--- config.mk ---
export PLATFORM = ihp-sg13g2
export DESIGN_NAME = mem_arbiter
export DESIGN_NICKNAME = d
export VERILOG_FILES = /design/src/rtl/mem_arbiter.sv
export SDC_FILE = /design/constraint.sdc
export NUM_CORES = 1
export LEC_CHECK = 0
export ABC_AREA = 1
export BUFFER_PORTS_ARGS = -buffer_cell sg13g2_buf_2
export CORE_UTILIZATION = 52
export CTS_BUF_LIST = sg13g2_buf_4 sg13g2_buf_8 sg13g2_buf_16
export DETAILED_ROUTE_END_ITERATION = 7
export PLACE_DENSITY = 0.81
export SLEW_MARGIN = 20
export SYNTH_ARGS = -nofsm -noshare
export SYNTH_HDL_FRONTEND = slang
export SYNTH_SLANG_ARGS = --single-unit
export TNS_END_PERCENT = 100
--- constraint.sdc ---
create_clock -name clk -period 1.5 [get_ports clk]
set_clock_uncertainty 0.1 [all_clocks]
set_input_delay 0.15 -clock clk [delete_from_list [all_inputs] [get_ports clk]]
set_output_delay 0.15 -clock clk [all_outputs]
set_load 0.005 [all_outputs]
--- src/rtl/mem_arbiter.sv ---
// mem_arbiter: shares one mem_controller between the fetch port and the load/store port,
// sequencing ISSUE/HOLD/WAIT/DONE with a bounded wait for ready.
module mem_arbiter #(
    parameter int ADDRESS_WIDTH  = 32,
    parameter int DATA_WIDTH     = 32,
    parameter int MAX_D_STREAK   = 4,
    parameter int TIMEOUT_CYCLES = 255
) (
    input  logic                     clk,
    input  logic                     rstN,
    input  logic                     if_req,
    input  logic [ADDRESS_WIDTH-1:0] if_addr,
    output logic [DATA_WIDTH-1:0]    if_rdata,
    output logic                     if_done,
    input  logic                     d_req,
    input  logic                     d_we,
    input  logic [2:0]               d_func3,
    input  logic [ADDRESS_WIDTH-1:0] d_addr,
    input  logic [DATA_WIDTH-1:0]    d_wdata,
    output logic [DATA_WIDTH-1:0]    d_rdata,
    output logic                     d_done,
    output logic                     err,
    output logic                     mem_read_En,
    output logic                     mem_write_En,
    output logic [2:0]               mem_func3,
    output logic [ADDRESS_WIDTH-1:0] mem_address,
    output logic [DATA_WIDTH-1:0]    mem_data_in,
    input  logic [DATA_WIDTH-1:0]    mem_data_out,
    input  logic                     mem_ready,
    output logic                     busy,
    output logic                     grant_d
);
    localparam int SW = $clog2(MAX_D_STREAK + 1);
    localparam int TW = $clog2(TIMEOUT_CYCLES + 1);
    typedef enum logic [2:0] {IDLE, ISSUE, HOLD, WAIT, DONE} state_t;
    state_t         state;
    logic [SW-1:0]  streak;
    logic [TW-1:0]  tcnt;
    logic           we_q;
    logic           pick_f;
    logic           timeout;
    // Fetch only wins when data is idle or data has used up its streak allowance.
    always_comb pick_f = if_req && (!d_req || streak == SW'(MAX_D_STREAK));
    always_comb timeout = tcnt == TW'(TIMEOUT_CYCLES - 1);
    always_ff @(posedge clk or negedge rstN) begin
        if (!rstN) begin
            state        <= IDLE;
            streak       <= '0;
            tcnt         <= '0;
            we_q         <= 1'b0;
            if_rdata     <= '0;
            if_done      <= 1'b0;
            d_rdata      <= '0;
            d_done       <= 1'b0;
            err          <= 1'b0;
            mem_read_En  <= 1'b0;
            mem_write_En <= 1'b0;
            mem_func3    <= '0;
            mem_address  <= '0;
            mem_data_in  <= '0;
            busy         <= 1'b0;
            grant_d      <= 1'b0;
        end else begin
            mem_read_En  <= 1'b0;
            mem_write_En <= 1'b0;
            if_done      <= 1'b0;
            d_done       <= 1'b0;
            err          <= 1'b0;
            if (!if_req)
                streak <= '0;
            else if (state == IDLE)
                streak <= pick_f ? '0 : (streak == SW'(MAX_D_STREAK) ? streak : streak + SW'(1));
            case (state)
                IDLE: begin
                    if (if_req || d_req) begin
                        state        <= ISSUE;
                        busy         <= 1'b1;
                        grant_d      <= !pick_f;
                        we_q         <= !pick_f && d_we;
                        mem_address  <= pick_f ? if_addr : d_addr;
                        mem_func3    <= pick_f ? 3'b010 : d_func3;
                        mem_data_in  <= pick_f ? '0 : d_wdata;
                        mem_read_En  <= pick_f || !d_we;
                        mem_write_En <= !pick_f && d_we;
                    end
                end
                ISSUE: state <= HOLD;
                HOLD:  state <= WAIT;
                WAIT: begin
                    if (mem_ready || timeout) begin
                        state   <= DONE;
                        tcnt    <= '0;
                        err     <= !mem_ready;
                        if_done <= !grant_d;
                        d_done  <= grant_d;
                        if (grant_d)
                            d_rdata <= (mem_ready && !we_q) ? mem_data_out : '0;
                        else
                            if_rdata <= mem_ready ? mem_data_out : '0;
                    end else begin
                        tcnt <= tcnt + TW'(1);
                    end
                end
                DONE: begin
                    state <= IDLE;
                    busy  <= 1'b0;
                    tcnt  <= '0;
                end
                default: state <= IDLE;
            endcase
        end
    end
endmodule
==> flow_summary.json, run 1 <==
{
  "synth_area_mm2": 0.0135,
  "holdCritPathClass": "in2reg",
  "switchingPower_w": 0.00462,
  "syn_nets": 969,
  "slowest_stage": "dlygate4sd3_1",
  "p_leak_nw": 558,
  "swShare_pct": 26.1,
  "grt_util_all_layers_pct": 14.4,
  "ys_seq_area_share_pct": 55.6,
  "root_buffer": "buf_8",
  "start_util_pct": 53.0,
  "htree_levels": 5,
  "clkLatencyLatePin_ns": 0.37,
  "cap_violations": 0,
  "cp_slowest_stage_delay_ns": 0.38,
  "chipWidth_um": 196,
  "drv_slew": 0,
  "drcViolationCount": 0,
  "metal4_wirelength_mm": 4.37,
  "dieArea_mm2": 0.0384,
  "whs_path_depth": 5,
  "die_h_um": 196,
  "status": "finished, violations left",
  "antenna_found_initial": 0,
  "tightest_slew_ns": 0.245,
  "overflow": 0,
  "relSlewSlack_pct": 90.2,
  "core_mm2": 0.0255,
  "min_from": "if_addr[20]",
  "fin_total_pwr_w": 0.0177,
  "setup_viol": 0,
  "combinationalPowerShare_pct": 25.3,
  "num_vias": 8283,
  "layout.nets": 1500,
  "violations": "fanout limit",
  "synthSimpleGateAreaFrac_pct": 30.9,
  "powerDensity_mw_per_mm2": 890,
  "areaGrowthSynthToFinish_pct": 47.8,
  "worstPathArrival_ns": 1.64,
  "hold_viol": 0,
  "wire_per_inst_um": 31.1,
  "critical_path.startpoint": "if_req",
  "wl_metal2_mm": 20.2,
  "r2r_start": "state[1]$_DFFE_PN0P_",
  "first_global_vias": 8170,
  "grt_max_degree": 17,
  "ys_ff_latch": 153,
  "rows": 42,
  "worst-setup-path-type": "in2reg",
  "p_seq_share_pct": 48.8,
  "numCtsBuffers": 49,
  "power_frac_clock_pct": 25.9,
  "drtPass1Iterations": 5,
  "synth_compound_area_share_pct": 3.16,
  "path_depth": 8,
  "avgSynthCellArea_um2": 16.2,
  "internal-power_w": 0.0131,
  "r2r_cells": 9,
  "ant_nets": 0,
  "routed_wl_mm": 42.6,
  "clk_path_buf_depth": 3,
  "synthMuxAreaShare_pct": 0,
  "drtIter0Drc": 724,
  "final_area_mm2": 0.0199,
  "period_share_pct": 99.0,
  "io_pins": 275,
  "ys_types": 25,
  "path_buf_inv": 5,
  "synth_comb_area_leader": "simple AND/OR/NAND/NOR gates",
  "drt-vias-per-instance": 6.05,
  "critical-path-top-delay-family": "buffers and inverters",
  "grt_pass1_wl_mm": 62.5,
  "synth_xor_xnor_area_share_pct": 0.215,
  "startpoint_type": "input pin",
  "synthCells": 832,
  "critPathMaxFanout": 8,
  "cp-end-kind": "register",
  "gp_congestion": 0.632,
  "diodes": 0,
  "path_cells": "dlygate4sd3_1 -> buf_2 -> buf_1 -> buf_1 -> nand3_1 -> nand3_1 -> nand2_1 -> dlygate4sd3_1",
  "dr_wl_metal3_mm": 17.8,
  "tns_ns": 0,
  "drive_gt1_share_pct": 26.9,
  "ir_drop_v": 0.0185,
  "cts_tree": "built",
  "fin_crit_ns": 1.49,
  "hpwl_mm": 25.5,
  "io_buffer_count": 274,
  "ys_warn_count": 1,
  "taps": 0,
  "fmax_ghz": 0.673,
  "dpl_cell_area_mm2": 0.0161,
  "cts.sinks": 153,
  "drv_fanout": 1,
  "required_ns": 1.65,
  "path_clk_slew_ns": 0.03
}
[metrics by stage]
step                instances  utilization [%]  worst slack, ns  hold slack [ns]
global route             1368             78.3          -0.0299          0.00855
global placement         1168             63.1            0.179            0.177
CTS                      1358             77.8           0.0169          0.00412
finish                   1368             78.3           0.0143           0.0290
detailed placement       1168             63.1            0.126            0.178
floorplan                 832                -            0.446            0.128
[worst paths after layout]
path	endpoint	slack [ns]
max	mem_address[9]$_DFFE_PN0P_	0.01
min	mem_address[20]$_DFFE_PN0P_	0.03
max reg2reg	mem_data_in[15]$_DFFE_PN0P_	0.04
min reg2reg	mem_address[8]$_DFFE_PN0P_	0.19
max in group asynchronous	mem_address[20]$_DFFE_PN0P_	0.50
min in group asynchronous	mem_data_in[30]$_DFFE_PN0P_	0.34
[flip-flops by register name (all words and copies together) (netlist names)]
register and count:
busy 1, d_done 1, d_rdata 32, err 1, grant_d 1, if_done 1
if_rdata 32, mem_address 32, mem_data_in 32, mem_func3 3, mem_read_En 1, mem_write_En 1
state 3, streak 3, tcnt 8, we_q 1
[cells by family (layout without fill, tap and decap cells)]
logic type / after synthesis / in the layout
xor gates and xnor gates: 2 / 2
AOI/OAI and AO/OA: 46 / 46
and+or+nand+nor: 483 / 483
buffers and inverters: 148 / 684
DFF: 153 / 153
[repair_timing]
| item | 4_1_cts | 5_1_grt |
|---|---|---|
| hold endpoints to repair | 138 | 0 |
| endpoints found under the setup margin | 0 | 9 |
| setup buffers | 0 | 11 |
| hold buffers | 134 | 0 |
| gates resized for setup | 0 | 16 |
[cells in the final DEF, fill, tap and decap left out]
cell type	synthesis	layout
a22oi_1	2	2
a21oi_2	1	1
xor2_1	2	2
dfrbpq_1	153	151
nand2_2	7	9
buf_2	16	288
o21ai_1	37	37
buf_16	3	16
nand2b_1	33	33
nor3_1	7	7
buf_1	20	112
nand4_1	64	64
nand3_1	73	73
nand2_1	240	238
nand3b_1	1	1
dlygate4sd3_1	0	133
inv_2	3	3
and3_1	32	32
nor2_1	19	19
nor2b_1	3	3
buf_8	12	37
inv_1	80	87
dfrbpq_2	0	2
buf_4	12	6
nor2_2	4	4
inv_4	2	2
a21oi_1	6	6
[synth_stat cells]
master / number / area share, %
a21oi_1: 6 / 0.40
a21oi_2: 1 / 0.11
a22oi_1: 2 / 0.16
and3_1: 32 / 3.0
buf_1: 20 / 1.1
buf_16: 3 / 1.0
buf_2: 16 / 1.1
buf_4: 12 / 1.3
buf_8: 12 / 2.1
dfrbpq_1: 153 / 56
inv_1: 80 / 3.2
inv_2: 3 / 0.16
inv_4: 2 / 0.16
nand2_1: 240 / 13
nand2_2: 7 / 0.57
nand2b_1: 33 / 2.2
nand3_1: 73 / 4.9
nand3b_1: 1 / 0.094
nand4_1: 64 / 5.2
nor2_1: 19 / 1.0
nor2_2: 4 / 0.32
nor2b_1: 3 / 0.20
nor3_1: 7 / 0.47
o21ai_1: 37 / 2.5
xor2_1: 2 / 0.22
[layout make-up]
class	instances	area, um^2
inverter	85	479
timing repair buffer	543	5780
sequential	153	7500
clock buffer	49	1500
clock inverter	7	38.1
multi-input combinational	531	4630
fill	900	5520
[power by group through the flow]
| stage | clock network (W) | logic, W | registers [W] |
|---|---|---|---|
| after detailed placement | 0 | 0.00391 | 0.00860 |
| after global routing | 0.00480 | 0.00488 | 0.00876 |
| after floorplan | 0 | 0.00211 | 0.00847 |
| after global placement | 0 | 0.00380 | 0.00858 |
| final | 0.00460 | 0.00449 | 0.00865 |
| after CTS | 0.00458 | 0.00417 | 0.00857 |
[tightest hold or removal path: cells and delay by family]
family | cells | cell delay (ns)
buffers and inverters | 2 | 0.09
and+or+nand+nor | 3 | 0.20
[layer usage]
| metal | part of all wire, % | track usage [%] |
|---|---|---|
| Metal2 | 48 | 36.1 |
| Metal3 | 42 | 21.0 |
| Metal4 | 10 | 2.43 |
| Metal5 | 0.41 | 0.0996 |
Note: power is estimated with default switching activity, not from simulation.
==> run 2: changes to the inputs <==
--- a/config.mk
+++ b/config.mk
@@ -7,10 +7,10 @@
 export LEC_CHECK = 0
 export ABC_AREA = 1
 export BUFFER_PORTS_ARGS = -buffer_cell sg13g2_buf_2
-export CORE_UTILIZATION = 52
+export CORE_UTILIZATION = 40
 export CTS_BUF_LIST = sg13g2_buf_4 sg13g2_buf_8 sg13g2_buf_16
 export DETAILED_ROUTE_END_ITERATION = 7
-export PLACE_DENSITY = 0.81
+export PLACE_DENSITY = 0.64
 export SLEW_MARGIN = 20
 export SYNTH_ARGS = -nofsm -noshare
 export SYNTH_HDL_FRONTEND = slang
==> run 2 against run 1 <==
Against the previous run:
- the flow still finishes with violations (fanout limit)
- die area increased by 24%
- count of clock-buffer cells in the layout unchanged
- cell count decreased by 0.66%
- cell area decreased by 0.40%
- utilization decreased by 18 points
- non-clock buffer count decreased by 9
- via count decreased by 8.7%
- wire length decreased by 15%
- largest power group unchanged
==> flow_summary.json, run 2 (same netlist as run 1, synthesis figures left out) <==
{
  "worst-setup-path-type": "in2reg",
  "critPathMaxFanout": 8,
  "gp_congestion": 0.599,
  "powerDensity_mw_per_mm2": 872,
  "numCtsBuffers": 49,
  "overflow": 0,
  "tns_ns": 0,
  "drv_slew": 0,
  "power_frac_clock_pct": 26.4,
  "cap_violations": 0,
  "num_vias": 7560,
  "startpoint_type": "input pin",
  "swShare_pct": 24.5,
  "grt_util_all_layers_pct": 10.0,
  "drtIter0Drc": 417,
  "chipWidth_um": 219,
  "critical-path-top-delay-family": "buffers and inverters",
  "cts.sinks": 153,
  "grt_setup_unrepaired": "no",
  "clk_path_buf_depth": 3,
  "holdCritPathClass": "in2async",
  "cp-end-kind": "register",
  "worstPathArrival_ns": 1.51,
  "htree_levels": 5,
  "required_ns": 1.62,
  "ant_nets": 0,
  "fin_crit_ns": 1.39,
  "p_leak_nw": 1020,
  "cp_slowest_stage_delay_ns": 0.36,
  "p_seq_share_pct": 49.4,
  "core_mm2": 0.0332,
  "grt_pass1_wl_mm": 55.0,
  "diodes": 0,
  "cts_tree": "built",
  "internal-power_w": 0.0131,
  "drcViolationCount": 0,
  "wire_per_inst_um": 26.8,
  "antenna_found_initial": 0,
  "dieArea_mm2": 0.0478,
  "hold_viol": 0,
  "rows": 48,
  "hpwl_mm": 26.1,
  "tightest_slew_ns": 0.278,
  "taps": 0,
  "clkLatencyLatePin_ns": 0.37,
  "slowest_stage": "dlygate4sd3_1",
  "setup_viol": 0,
  "grt_max_degree": 17,
  "period_share_pct": 92.7,
  "die_h_um": 219,
  "fmax_ghz": 0.719,
  "combinationalPowerShare_pct": 24.1,
  "drive_gt1_share_pct": 27.1,
  "io_buffer_count": 274,
  "final_cell_mix": "294 x buf_2, 240 x nand2_1, 153 x dfrbpq_1, 135 x dlygate4sd3_1, 97 x buf_1",
  "switchingPower_w": 0.00424,
  "layout.nets": 1491,
  "path_clk_slew_ns": 0.03,
  "root_buffer": "buf_8",
  "violations": "fanout limit",
  "fin_total_pwr_w": 0.0173,
  "layout_commonest_cell": "buf_2",
  "drv_fanout": 1,
  "areaGrowthSynthToFinish_pct": 47.2,
  "drt-vias-per-instance": 5.56,
  "ir_drop_v": 0.0232,
  "path_buf_inv": 6,
  "first_global_vias": 7893,
  "routed_wl_mm": 36.4,
  "drtPass1Iterations": 5,
  "crit_top_cell": "buf_1",
  "nFillCells": 1640,
  "relSlewSlack_pct": 88.9,
  "io_pins": 275,
  "status": "finished, violations left",
  "whs_ns": 0.0279,
  "start_util_pct": 40.6,
  "path_cells": "dlygate4sd3_1 -> buf_2 -> o21ai_1 -> nor2_2 -> buf_1 -> inv_4 -> buf_1 -> buf_1 -> nand2_1 -> o21ai_1"
}
## run 2: cell types whose count changed in the layout (fill, tap and decap cells not counted), sizes merged
cell / change
buf: -11
dlygate4sd3: +2
## run 2: power groups by stage
stage          logic [W]  registers (W)  clock network (W)
6_report         0.00417        0.00856            0.00458
3_5_place_dp     0.00393        0.00858                  0
2_1_floorplan    0.00211        0.00847                  0
3_3_place_gp     0.00386        0.00859                  0
4_1_cts          0.00414        0.00856            0.00464
5_1_grt          0.00461        0.00867            0.00483
## run 2: layer usage
metal / vias up / wire length [um] / part of all wire (%) / GRT usage [%]
Metal4: 0 / 1460 / 4.0 / 0.378
Metal5: - / 0 / 0 / 0
Metal1: 3864 / - / - / -
Metal3: 239 / 17000 / 47 / 16.3
Metal2: 3457 / 17900 / 49 / 24.2
## run 2: worst paths after layout
check	slack, ns	depth (start not counted)	from	endpoint
max	0.11	10	if_req	mem_data_in[3]$_DFFE_PN0P_
min	0.03	2	rstN	d_rdata[25]$_DFFE_PN0P_
max reg2reg	0.12	9	state[1]$_DFFE_PN0P_	mem_data_in[3]$_DFFE_PN0P_
min reg2reg	0.18	2	if_rdata[17]$_DFFE_PN0P_	if_rdata[17]$_DFFE_PN0P_
max in group asynchronous	0.87	3	rstN	mem_data_in[30]$_DFFE_PN0P_
min in group clk	0.18	2	if_rdata[17]$_DFFE_PN0P_	if_rdata[17]$_DFFE_PN0P_
## run 2: final cells by class
cell class	count	area, um^2	share of cell area [%]
inverters	85	479	2.41
repair buffers	534	5710	28.8
flip-flops and latches	153	7500	37.8
clock inverters	7	38.1	0.192
multi-input cells	531	4620	23.3
clock buffers	49	1500	7.58
## run 2: repair_timing
action | CTS | global route
endpoints found under the setup margin | 0 | 1
hold endpoints to repair | 136 | 0
setup buffers | 0 | 3
gates resized for setup | 0 | 0
hold buffers | 135 | 0
## run 2: through the flow
| stage | instance area, um^2 | setup WS, ns | instances | util, % |
|---|---|---|---|---|
| 6_report | 19800 | 0.109 | 1359 | 59.8 |
| 4_1_cts | 19800 | 0.0872 | 1356 | 59.7 |
| 2_1_floorplan | 13500 | 0.446 | 832 | - |
| 5_1_grt | 19800 | 0.0317 | 1359 | 59.8 |
| 3_5_place_dp | 16100 | 0.0996 | 1165 | 48.5 |
| 3_3_place_gp | 16100 | 0.159 | 1165 | 48.5 |
==> run 3: changes to the inputs <==
--- a/config.mk
+++ b/config.mk
@@ -10,6 +10,7 @@
 export CORE_UTILIZATION = 40
 export CTS_BUF_LIST = sg13g2_buf_4 sg13g2_buf_8 sg13g2_buf_16
 export DETAILED_ROUTE_END_ITERATION = 7
+export GPL_TIMING_DRIVEN = 0
 export PLACE_DENSITY = 0.64
 export SLEW_MARGIN = 20
 export SYNTH_ARGS = -nofsm -noshare
==> run 3 against run 2 <==
Against the previous run:
- the run ends with hold timing, fanout limit unresolved
- non-clock buffer count rose by 23
- cell area rose by 2.6%
- maximum frequency fell by 1.1%
- utilization rose by 1.6 points
- via count rose by 3.0%
- first-iteration DRC count fell by 0.48%
- global-route usage rose by 0.93 points
- critical endpoint is now mem_address[20]$_DFFE_PN0P_
- largest cell class unchanged
==> flow_summary.json, run 3 (same netlist as run 1, synthesis figures left out) <==
{
  "status": "finished, violations left",
  "violations": "hold timing, fanout limit",
  "combinationalPowerShare_pct": 26.7,
  "grt_pass1_wl_mm": 59.4,
  "period_share_pct": 93.7,
  "io_buffer_count": 273,
  "worst-setup-path-type": "reg2reg",
  "drv_slew": 0,
  "overflow": 0,
  "rows": 48,
  "finalNonFillerCells": 1382,
  "cts.sinks": 153,
  "powerDensity_mw_per_mm2": 882,
  "p_seq_share_pct": 47.5,
  "required_ns": 1.65,
  "fmax_ghz": 0.712,
  "core_mm2": 0.0332,
  "routed_wl_mm": 39.8,
  "drcViolationCount": 0,
  "metal4_wirelength_mm": 1.60,
  "critical_path.startpoint": "streak[0]$_DFFE_PN0P_",
  "drt-vias-per-instance": 5.63,
  "cts_tree": "built",
  "io_pins": 275,
  "r2r_slack_ns": 0.09,
  "cap_violations": 0,
  "hold_viol": 2,
  "ir_drop_v": 0.0132,
  "hpwl_mm": 28.4,
  "htree_levels": 5,
  "internal-power_w": 0.0134,
  "post-place-cells": 1187,
  "dieArea_mm2": 0.0478,
  "die_h_um": 219,
  "layout_commonest_cell": "buf_2",
  "path_clk_slew_ns": 0.03,
  "drv_fanout": 1,
  "worstPathArrival_ns": 1.56,
  "fin_total_pwr_w": 0.0180,
  "drtIter0Drc": 415,
  "fin_crit_ns": 1.41,
  "ant_nets": 0,
  "wl_metal2_mm": 20.0,
  "grt_util_all_layers_pct": 10.9,
  "start_util_pct": 40.6,
  "tns_ns": 0,
  "root_buffer": "buf_8",
  "first_global_vias": 8097,
  "startpoint_type": "register",
  "areaGrowthSynthToFinish_pct": 51.1,
  "p_leak_nw": 988,
  "clk_path_buf_depth": 3,
  "critPathMaxFanout": 7,
  "relSlewSlack_pct": 90.1,
  "diodes": 0,
  "dpl_cell_area_mm2": 0.0166,
  "layout.nets": 1514,
  "final_area_mm2": 0.0204,
  "antenna_found_initial": 0,
  "grt_max_degree": 17,
  "numCtsBuffers": 49,
  "drive_gt1_share_pct": 28.5,
  "swShare_pct": 25.2,
  "dr_wl_metal3_mm": 18.2,
  "holdCritPathClass": "in2reg",
  "tightest_slew_ns": 0.248,
  "switchingPower_w": 0.00453,
  "gp_congestion": 0.606,
  "min_from": "if_addr[3]",
  "drtPass1Iterations": 4,
  "power_frac_clock_pct": 25.7,
  "final_cell_mix": "296 x buf_2, 239 x nand2_1, 152 x dfrbpq_1, 132 x dlygate4sd3_1, 99 x buf_1",
  "taps": 0,
  "cp-end-kind": "register",
  "setup_viol": 0,
  "num_vias": 7784,
  "r2r_start": "streak[0]$_DFFE_PN0P_",
  "chipWidth_um": 219,
  "clkLatencyLatePin_ns": 0.37,
  "wire_per_inst_um": 28.8,
  "whs_ns": -0.0122
}
[run 3: through the flow]
step | worst slack, ns | utilization [%]
2_1_floorplan | 0.446 | -
3_3_place_gp | -0.929 | 48.1
3_5_place_dp | -0.320 | 49.9
4_1_cts | 0.00765 | 61.2
5_1_grt | -0.00259 | 61.4
6_report | 0.0946 | 61.4
[run 3: final cells by class]
type	instances	area (um^2)
Sequential cell	153	7500
Buffer	63	907
Clock buffer	49	1500
Fill cell	1642	12800
Inverter	85	479
Clock inverter	7	38.1
Multi-Input combinational cell	531	4630
Timing Repair Buffer	494	5320
[run 3: what timing repair did]
| action | in CTS | in global routing |
|---|---|---|
| setup buffers | 1 | 6 |
| hold buffers | 135 | 1 |
| hold endpoints to repair | 139 | 1 |
| gates resized for setup | 5 | 13 |
| pin swaps | 0 | 4 |
| setup endpoints to repair | 65 | 70 |
[run 3: power groups by stage]
| stage | logic (W) | registers [W] | clock network, W |
|---|---|---|---|
| after floorplan | 0.00211 | 0.00847 | 0 |
| after global placement | 0.00416 | 0.00854 | 0 |
| after detailed placement | 0.00447 | 0.00852 | 0 |
| after CTS | 0.00471 | 0.00852 | 0.00465 |
| after global routing | 0.00527 | 0.00867 | 0.00486 |
| final | 0.00480 | 0.00854 | 0.00462 |
[run 3: worst max-delay path, stage by stage, from the launching register on]
cell and delay, ns:
dfrbpq_2 0.19, inv_2 0.03, nand3b_1 0.08, nand2_1 0.07
buf_8 0.09, nand2_2 0.05, buf_8 0.10, buf_4 0.08
nand2b_1 0.04, nand3_1 0.06, dlygate4sd3_1 0.38, nand2_1 0.03
[run 3: final timing paths]
path / end / cells past startpoint
max: mem_address[20]$_DFFE_PN0P_ / 11
min: mem_address[3]$_DFFE_PN0P_ / 5
max reg2reg: mem_address[20]$_DFFE_PN0P_ / 11
min reg2reg: if_rdata[17]$_DFFE_PN0P_ / 2
max in group asynchronous: if_rdata[28]$_DFFE_PN0P_ / 4
min in group asynchronous: mem_address[7]$_DFFE_PN0P_ / 2
[run 3: routing by layer]
layer	up-vias	part of all wire, %	global-route usage, %
Metal2	3625	50	26.8
Metal5	-	0	0
Metal1	3930	-	-
Metal3	229	46	17.6
Metal4	0	4.0	0.332
